File: src/rtl/page_table_walker_if.sv
// Page-table-walker bus bundle: TLB miss requests, PTE memory read port,
// TLB fill/fault responses and status.
//   slave  : the walker's view (requests/mem data in, fills/faults/mem req out)
//   master : the environment's view (TLBs, memory, exception logic)
interface page_table_walker_if #(
  parameter int ADDR_W = 32,
  parameter int PTE_W  = 32
);
  logic [ADDR_W-1:0] ptbr;
  logic              itlb_req;
  logic [ADDR_W-1:0] itlb_va;
  logic              dtlb_req;
  logic [ADDR_W-1:0] dtlb_va;
  logic              dtlb_is_store;
  logic              user_mode;
  logic              kill;
  logic              mem_req;
  logic [ADDR_W-1:0] mem_addr;
  logic              mem_ack;
  logic [PTE_W-1:0]  mem_rdata;
  logic              itlb_done;
  logic              dtlb_done;
  logic              fill_valid;
  logic [ADDR_W-1:0] fill_va;
  logic [ADDR_W-1:0] fill_pa;
  logic              fill_writable;
  logic              fault_valid;
  logic [ADDR_W-1:0] fault_va;
  logic [1:0]        fault_cause;
  logic              busy;

  modport slave (
    input  ptbr, itlb_req, itlb_va, dtlb_req, dtlb_va, dtlb_is_store,
           user_mode, kill, mem_ack, mem_rdata,
    output mem_req, mem_addr, itlb_done, dtlb_done, fill_valid, fill_va,
           fill_pa, fill_writable, fault_valid, fault_va, fault_cause, busy
  );

  modport master (
    output ptbr, itlb_req, itlb_va, dtlb_req, dtlb_va, dtlb_is_store,
           user_mode, kill, mem_ack, mem_rdata,
    input  mem_req, mem_addr, itlb_done, dtlb_done, fill_valid, fill_va,
           fill_pa, fill_writable, fault_valid, fault_va, fault_cause, busy
  );
endinterface

File: src/rtl/page_table_walker.sv
// Single-level hardware page table walker serving iTLB and dTLB misses.
// Reads one PTE per miss and answers with either a TLB fill or a page fault.
// Ports:
//   clk_i  : clock
//   rst_ni : asynchronous active-low reset
//   bus    : page_table_walker_if.slave (requests, PTE read port, responses)
//
// state  | meaning
// IDLE   | no walk; accepts dTLB (priority) or iTLB miss
// REQ    | PTE read issued this cycle
// WAIT   | PTE read outstanding, waiting for mem_ack
// RESP   | one-cycle done + fill or fault pulse
// DRAIN  | walk killed while read outstanding; swallow the ack
module page_table_walker #(
  parameter int ADDR_W    = 32,
  parameter int PAGE_BITS = 12,
  parameter int PTE_W     = 32
) (
  input logic               clk_i,
  input logic               rst_ni,
  page_table_walker_if.slave bus
);
  typedef enum logic [2:0] {S_IDLE, S_REQ, S_WAIT, S_RESP, S_DRAIN} state_t;

  state_t            state_q;
  logic [ADDR_W-1:0] va_q;
  logic              store_q;
  logic              user_q;
  logic              sel_d_q;
  logic              mem_req_q;
  logic [ADDR_W-1:0] mem_addr_q;
  logic              itlb_done_q;
  logic              dtlb_done_q;
  logic              fill_valid_q;
  logic [ADDR_W-1:0] fill_va_q;
  logic [ADDR_W-1:0] fill_pa_q;
  logic              fill_w_q;
  logic              fault_valid_q;
  logic [ADDR_W-1:0] fault_va_q;
  logic [1:0]        fault_cause_q;

  logic [ADDR_W-1:0] cap_va_d;
  logic [ADDR_W-1:0] pte_addr_d;
  logic              fault_d;
  logic [1:0]        cause_d;
  logic              unused_pte_bits;

  assign cap_va_d   = bus.dtlb_req ? bus.dtlb_va : bus.itlb_va;
  // PTE address wraps naturally at ADDR_W bits.
  assign pte_addr_d = bus.ptbr +
                      {{(PAGE_BITS-2){1'b0}}, cap_va_d[ADDR_W-1:PAGE_BITS], 2'b00};
  assign unused_pte_bits = ^bus.mem_rdata[PAGE_BITS-1:3];

  // Fault priority: not valid, then user on supervisor page, then store to RO.
  always_comb begin
    fault_d = 1'b1;
    cause_d = 2'd0;
    if (!bus.mem_rdata[0]) begin
      cause_d = 2'd0;
    end else if (user_q && !bus.mem_rdata[1]) begin
      cause_d = 2'd1;
    end else if (store_q && !bus.mem_rdata[2]) begin
      cause_d = 2'd2;
    end else begin
      fault_d = 1'b0;
    end
  end

  always_ff @(posedge clk_i or negedge rst_ni) begin
    if (!rst_ni) begin
      state_q       <= S_IDLE;
      va_q          <= '0;
      store_q       <= 1'b0;
      user_q        <= 1'b0;
      sel_d_q       <= 1'b0;
      mem_req_q     <= 1'b0;
      mem_addr_q    <= '0;
      itlb_done_q   <= 1'b0;
      dtlb_done_q   <= 1'b0;
      fill_valid_q  <= 1'b0;
      fill_va_q     <= '0;
      fill_pa_q     <= '0;
      fill_w_q      <= 1'b0;
      fault_valid_q <= 1'b0;
      fault_va_q    <= '0;
      fault_cause_q <= 2'd0;
    end else begin
      itlb_done_q   <= 1'b0;
      dtlb_done_q   <= 1'b0;
      fill_valid_q  <= 1'b0;
      fault_valid_q <= 1'b0;
      case (state_q)
        S_IDLE: begin
          if (!bus.kill && (bus.dtlb_req || bus.itlb_req)) begin
            va_q       <= cap_va_d;
            store_q    <= bus.dtlb_req & bus.dtlb_is_store;
            user_q     <= bus.user_mode;
            sel_d_q    <= bus.dtlb_req;
            mem_req_q  <= 1'b1;
            mem_addr_q <= pte_addr_d;
            state_q    <= S_REQ;
          end
        end
        S_REQ, S_WAIT: begin
          if (bus.kill) begin
            mem_req_q <= 1'b0;
            // A read already acked needs no draining.
            state_q   <= (state_q == S_REQ || bus.mem_ack) ? S_IDLE : S_DRAIN;
          end else if (bus.mem_ack) begin
            mem_req_q   <= 1'b0;
            itlb_done_q <= ~sel_d_q;
            dtlb_done_q <= sel_d_q;
            if (fault_d) begin
              fault_valid_q <= 1'b1;
              fault_va_q    <= va_q;
              fault_cause_q <= cause_d;
            end else begin
              fill_valid_q <= 1'b1;
              fill_va_q    <= {va_q[ADDR_W-1:PAGE_BITS], {PAGE_BITS{1'b0}}};
              fill_pa_q    <= {bus.mem_rdata[PTE_W-1:PAGE_BITS], {PAGE_BITS{1'b0}}};
              fill_w_q     <= bus.mem_rdata[2];
            end
            state_q <= S_RESP;
          end else begin
            state_q <= S_WAIT;
          end
        end
        S_RESP:  state_q <= S_IDLE;
        S_DRAIN: if (bus.mem_ack) state_q <= S_IDLE;
        default: state_q <= S_IDLE;
      endcase
    end
  end

  assign bus.mem_req       = mem_req_q;
  assign bus.mem_addr      = mem_addr_q;
  assign bus.itlb_done     = itlb_done_q;
  assign bus.dtlb_done     = dtlb_done_q;
  assign bus.fill_valid    = fill_valid_q;
  assign bus.fill_va       = fill_va_q;
  assign bus.fill_pa       = fill_pa_q;
  assign bus.fill_writable = fill_w_q;
  assign bus.fault_valid   = fault_valid_q;
  assign bus.fault_va      = fault_va_q;
  assign bus.fault_cause   = fault_cause_q;
  assign bus.busy          = (state_q != S_IDLE);
endmodule

File: src/flat_wrapper.sv
// flat-port wrapper written by rule: the top's interface ports become plain ports
module page_table_walker_flat 
#(
  parameter int ADDR_W    = 32,
  parameter int PAGE_BITS = 12,
  parameter int PTE_W     = 32
)
  (clk_i, rst_ni, bus_ptbr, bus_itlb_req, bus_itlb_va, bus_dtlb_req, bus_dtlb_va, bus_dtlb_is_store, bus_user_mode, bus_kill, bus_mem_ack, bus_mem_rdata, bus_mem_req, bus_mem_addr, bus_itlb_done, bus_dtlb_done, bus_fill_valid, bus_fill_va, bus_fill_pa, bus_fill_writable, bus_fault_valid, bus_fault_va, bus_fault_cause, bus_busy);
  page_table_walker_if #(.ADDR_W(ADDR_W), .PTE_W(PTE_W)) bus_i ();
  input logic clk_i;
  input logic rst_ni;
  input wire logic [$bits(bus_i.ptbr)-1:0] bus_ptbr;
  input wire logic [$bits(bus_i.itlb_req)-1:0] bus_itlb_req;
  input wire logic [$bits(bus_i.itlb_va)-1:0] bus_itlb_va;
  input wire logic [$bits(bus_i.dtlb_req)-1:0] bus_dtlb_req;
  input wire logic [$bits(bus_i.dtlb_va)-1:0] bus_dtlb_va;
  input wire logic [$bits(bus_i.dtlb_is_store)-1:0] bus_dtlb_is_store;
  input wire logic [$bits(bus_i.user_mode)-1:0] bus_user_mode;
  input wire logic [$bits(bus_i.kill)-1:0] bus_kill;
  input wire logic [$bits(bus_i.mem_ack)-1:0] bus_mem_ack;
  input wire logic [$bits(bus_i.mem_rdata)-1:0] bus_mem_rdata;
  output wire logic [$bits(bus_i.mem_req)-1:0] bus_mem_req;
  output wire logic [$bits(bus_i.mem_addr)-1:0] bus_mem_addr;
  output wire logic [$bits(bus_i.itlb_done)-1:0] bus_itlb_done;
  output wire logic [$bits(bus_i.dtlb_done)-1:0] bus_dtlb_done;
  output wire logic [$bits(bus_i.fill_valid)-1:0] bus_fill_valid;
  output wire logic [$bits(bus_i.fill_va)-1:0] bus_fill_va;
  output wire logic [$bits(bus_i.fill_pa)-1:0] bus_fill_pa;
  output wire logic [$bits(bus_i.fill_writable)-1:0] bus_fill_writable;
  output wire logic [$bits(bus_i.fault_valid)-1:0] bus_fault_valid;
  output wire logic [$bits(bus_i.fault_va)-1:0] bus_fault_va;
  output wire logic [$bits(bus_i.fault_cause)-1:0] bus_fault_cause;
  output wire logic [$bits(bus_i.busy)-1:0] bus_busy;
  assign bus_i.ptbr = bus_ptbr;
  assign bus_i.itlb_req = bus_itlb_req;
  assign bus_i.itlb_va = bus_itlb_va;
  assign bus_i.dtlb_req = bus_dtlb_req;
  assign bus_i.dtlb_va = bus_dtlb_va;
  assign bus_i.dtlb_is_store = bus_dtlb_is_store;
  assign bus_i.user_mode = bus_user_mode;
  assign bus_i.kill = bus_kill;
  assign bus_i.mem_ack = bus_mem_ack;
  assign bus_i.mem_rdata = bus_mem_rdata;
  assign bus_mem_req = bus_i.mem_req;
  assign bus_mem_addr = bus_i.mem_addr;
  assign bus_itlb_done = bus_i.itlb_done;
  assign bus_dtlb_done = bus_i.dtlb_done;
  assign bus_fill_valid = bus_i.fill_valid;
  assign bus_fill_va = bus_i.fill_va;
  assign bus_fill_pa = bus_i.fill_pa;
  assign bus_fill_writable = bus_i.fill_writable;
  assign bus_fault_valid = bus_i.fault_valid;
  assign bus_fault_va = bus_i.fault_va;
  assign bus_fault_cause = bus_i.fault_cause;
  assign bus_busy = bus_i.busy;
  page_table_walker #(.ADDR_W(ADDR_W), .PAGE_BITS(PAGE_BITS), .PTE_W(PTE_W)) u_core (.clk_i(clk_i), .rst_ni(rst_ni), .bus(bus_i));
endmodule
File: config.mk
export PLATFORM = asap7
export DESIGN_NAME = page_table_walker_flat
export DESIGN_NICKNAME = d
export VERILOG_FILES = /design/src/rtl/page_table_walker_if.sv /design/src/rtl/page_table_walker.sv /design/src/flat_wrapper.sv
export SDC_FILE = /design/constraint.sdc
export NUM_CORES = 1
export LEC_CHECK = 0
export BUFFER_PORTS_ARGS = -buffer_cell BUFx2_ASAP7_75t_R
export CAP_MARGIN = 20
export CORE_MARGIN = 1
export CORE_UTILIZATION = 58
export CORNER = BC
export DETAILED_ROUTE_END_ITERATION = 7
export PLACE_DENSITY = 0.93
export SETUP_SLACK_MARGIN = 10.0
export SLEW_MARGIN = 0
export SYNTH_ARGS = -nofsm -noshare
export SYNTH_HDL_FRONTEND = slang
export SYNTH_SLANG_ARGS = --single-unit
File: constraint.sdc
# times in ps, capacitances in fF
create_clock -name clk_i -period 600 [get_ports clk_i]
set_input_delay 30 -clock clk_i [delete_from_list [all_inputs] [get_ports clk_i]]
set_output_delay 30 -clock clk_i [all_outputs]
set_load 1 [all_outputs]
==> impl_metrics.json <==
{
  "outcome": "finished, final reports clean",
  "drt-total-wl_mm": 2.93,
  "clock.fmax_mhz": 2940,
  "routedWlPerCell_um": 1.99,
  "slew_violations": 0,
  "synth_area_um2": 125,
  "worst_pin_slew_ps": 228,
  "hold_viol_final": 0,
  "post-place-cells": 1364,
  "cts_tree": "done",
  "hpwl_mm": 2.15,
  "final_cells": 1474,
  "min_period_ps": 340,
  "rr_worst_depth": 6,
  "slew_headroom": 0.289,
  "cellPowerDensity_nw_per_um2": 12200,
  "syn_area_per_cell_um2": 0.138,
  "clkSinkCount": 150,
  "setup_viol": 0,
  "die_w_um": 16.7,
  "hold_path_class": "in -> reg",
  "start_util": 0.587,
  "viasPerCell": 6.67,
  "grt-ovfl-total": 0,
  "grt_pass1_vias": 9219,
  "pin_count": 273,
  "portBuffers": 239,
  "period_share": 0.567,
  "drt_pass1_iterations": 4,
  "die_area_um2": 279,
  "core_um2": 213,
  "yosys_most_used_dff": "DFFASRHQNx1",
  "grt_usage": 0.127,
  "cp-start-kind": "register",
  "cap_violations": 0,
  "finClkSkew_ps": 3.52,
  "final_util": 0.760,
  "fin_tns_setup_ps": 0,
  "synthCells": 905,
  "gp_congestion": 0.570,
  "r2r_setup_slack_ps": 260,
  "clk_pin_slew_worst_paths_ps": 16,
  "clk_latency_ps": 63,
  "yosys_warnings": 1,
  "critPathLaunch": "u_core.state_q[1]$_DFFE_PN0P_",
  "ys_seq_area_frac": 0.454,
  "ant_nets": 0,
  "reg2reg_to": "u_core.bus.fill_va[16]$_DFFE_PN0P_",
  "async_reset_ff_frac": 1.00,
  "grt_pass1_wl_mm": 4.61,
  "required_ps": 649,
  "fp.dieH_um": 16.7,
  "num_rows": 54,
  "fillerInstances": 926,
  "htreeDepth": 4,
  "route.detailed.drc": 0,
  "crit_arrival_ps": 389,
  "drt_iter0_drc": 201,
  "synth_seq_cells": 150,
  "num_vias": 9832,
  "crit_type": "reg -> reg",
  "cp_max_fo": 61,
  "vdd_drop_max_v": 0.00381,
  "rsz0062_at_grt": "false",
  "antennaDiodeCount": 0,
  "numCtsBuffers": 17,
  "nets": 1490,
  "r2r_start": "u_core.state_q[1]$_DFFE_PN0P_",
  "hold_path_depth": 5,
  "clock_path_buffers": 2,
  "cp-endpoint": "u_core.bus.fill_va[16]$_DFFE_PN0P_",
  "endpoint_kind": "register",
  "ys_types": 45,
  "area_delta_synth_final_pct": 29.5,
  "drive_above_1_share": 0.467,
  "grt_max_degree": 73,
  "clk_root_buffer_cell": "BUFx4",
  "power_w": 0.00198,
  "power_leakage_nw": 84.2
}
cell type report:
class	count	area, um^2	area share
multi-input cells	546	57.0	0.351
flip-flops and latches	150	56.9	0.351
repair buffers	323	24.2	0.149
tie cells	174	7.61	0.0469
inverters	141	6.23	0.0384
clock inverters	15	3.78	0.0233
clock buffers	17	3.37	0.0208
well taps	108	3.15	0.0194
state kept, by name (all words and copies together), names as in the netlist:
register,cells
u_core.bus.fill_writable,1
u_core.store_q,1
u_core.bus.mem_addr,32
u_core.bus.fault_valid,1
u_core.bus.fill_va,20
u_core.state_q,3
u_core.user_q,1
u_core.bus.fill_pa,20
u_core.bus.fault_cause,2
u_core.bus.fault_va,32
u_core.sel_d_q,1
u_core.bus.fill_valid,1
u_core.bus.dtlb_done,1
u_core.va_q,32
u_core.bus.mem_req,1
u_core.bus.itlb_done,1
Yosys cell counts (all sizes together) (2+ instances only):
master	count	area (um^2)
INV	141	6.21
MAJ	13	1.71
XOR2	32	5.21
AND3	22	1.92
BUF	66	5.16
AO33	2	0.292
AND4	10	1.08
AOI21	14	1.63
OA31	4	0.875
OA21	82	8.37
NOR2	5	0.437
OR2	7	0.642
AND2	101	9.07
AOI211	5	0.875
NAND2	96	8.40
AO221	4	0.598
DFFASRHQN	150	56.9
AND5	3	0.350
OR4	5	0.510
OAI21	8	0.933
OR3	7	0.612
AO31	3	0.700
AO21	90	8.02
AOI221	3	0.612
XNOR2	4	0.642
AO211	2	0.467
OA211	18	2.10
layout by cell type, fill, tap and decap left out, types with 8 or more instances in the layout:
| master | n |
|---|---|
| AND2x2 | 97 |
| AND3x1 | 21 |
| TIELOx1 | 24 |
| XOR2x2 | 27 |
| OAI21x1 | 8 |
| BUFx2 | 316 |
| DFFASRHQNx1 | 150 |
| TIEHIx1 | 150 |
| BUFx10 | 17 |
| MAJx2 | 13 |
| AOI21x1 | 14 |
| OA21x2 | 82 |
| OA211x2 | 18 |
| AO21x1 | 80 |
| NAND2x1 | 96 |
| INVx1 | 139 |
| AO21x2 | 10 |
stage by stage:
| step | instance area [um^2] | worst slack [ps] | hold WS (ps) |
|---|---|---|---|
| floorplan | 133 | 309 | 13.1 |
| global placement | 149 | 217 | 38.0 |
| detailed placement | 149 | 214 | 36.9 |
| CTS | 162 | 271 | 0.248 |
| global route | 162 | 247 | 0.0613 |
| finish | 162 | 260 | 1.29 |
worst max-delay path, cell delays in order, from the launching register on:
cell         delay (ps)
DFFASRHQNx1          49
XOR2x2               30
AND3x1               29
NAND2x1              21
OR2x2                41
INVx2                72
OA21x2               36
metal layers:
metal,up-vias,share of wire,GRT usage,wire [um]
M1,3609,-,-,-
M2,5269,0.32,0.277,949
M3,816,0.50,0.261,1460
M4,138,0.14,0.0542,416
M5,0,0.035,0.0334,104
M6,0,0,0,0
M7,-,0,0,0
repair_timing:
item / 4_1_cts / 5_1_grt
setup buffers: 0 / 0
endpoints found under the hold margin: 76 / 6
gates resized for setup: 0 / 0
hold buffers: 72 / 6
where the power goes:
part	switching, W	internal, W	total [W]
registers	0.000107	0.000652	0.000759
logic	0.000391	0.000467	0.000859
clock network	0.000184	0.000181	0.000365
total	0.000682	0.00130	0.00198
cell families after synthesis:
kind of cell / share of synthesized area
buffers and inverters: 0.0908
AND/OR/NAND/NOR: 0.185
adder cells (fa/ha/maj): 0.0152
XOR/XNOR: 0.0467
flip-flops: 0.454
other: 0.000698
AO/OA/AOI/OAI: 0.208
how the worst min path moves through the flow:
| stage | start | slack [ps] | to |
|---|---|---|---|
| CTS | bus_ptbr[26] | 0.2 | u_core.bus.mem_addr[26]$_DFFE_PN0P_ |
| detailed placement | rst_ni | 37 | u_core.bus.fault_va[9]$_DFFE_PN0P_ |
| global route | bus_itlb_va[21] | 0.06 | u_core.va_q[21]$_DFFE_PN0P_ |
| floorplan | rst_ni | 13 | u_core.bus.dtlb_done$_DFF_PN0_ |
| finish | bus_itlb_va[6] | 1 | u_core.va_q[6]$_DFFE_PN0P_ |
| global placement | u_core.bus.fault_cause[0]$_DFFE_PN0P_ | 38 | u_core.bus.fault_cause[0]$_DFFE_PN0P_ |
No activity file was read; power rests on OpenSTA's default activity.
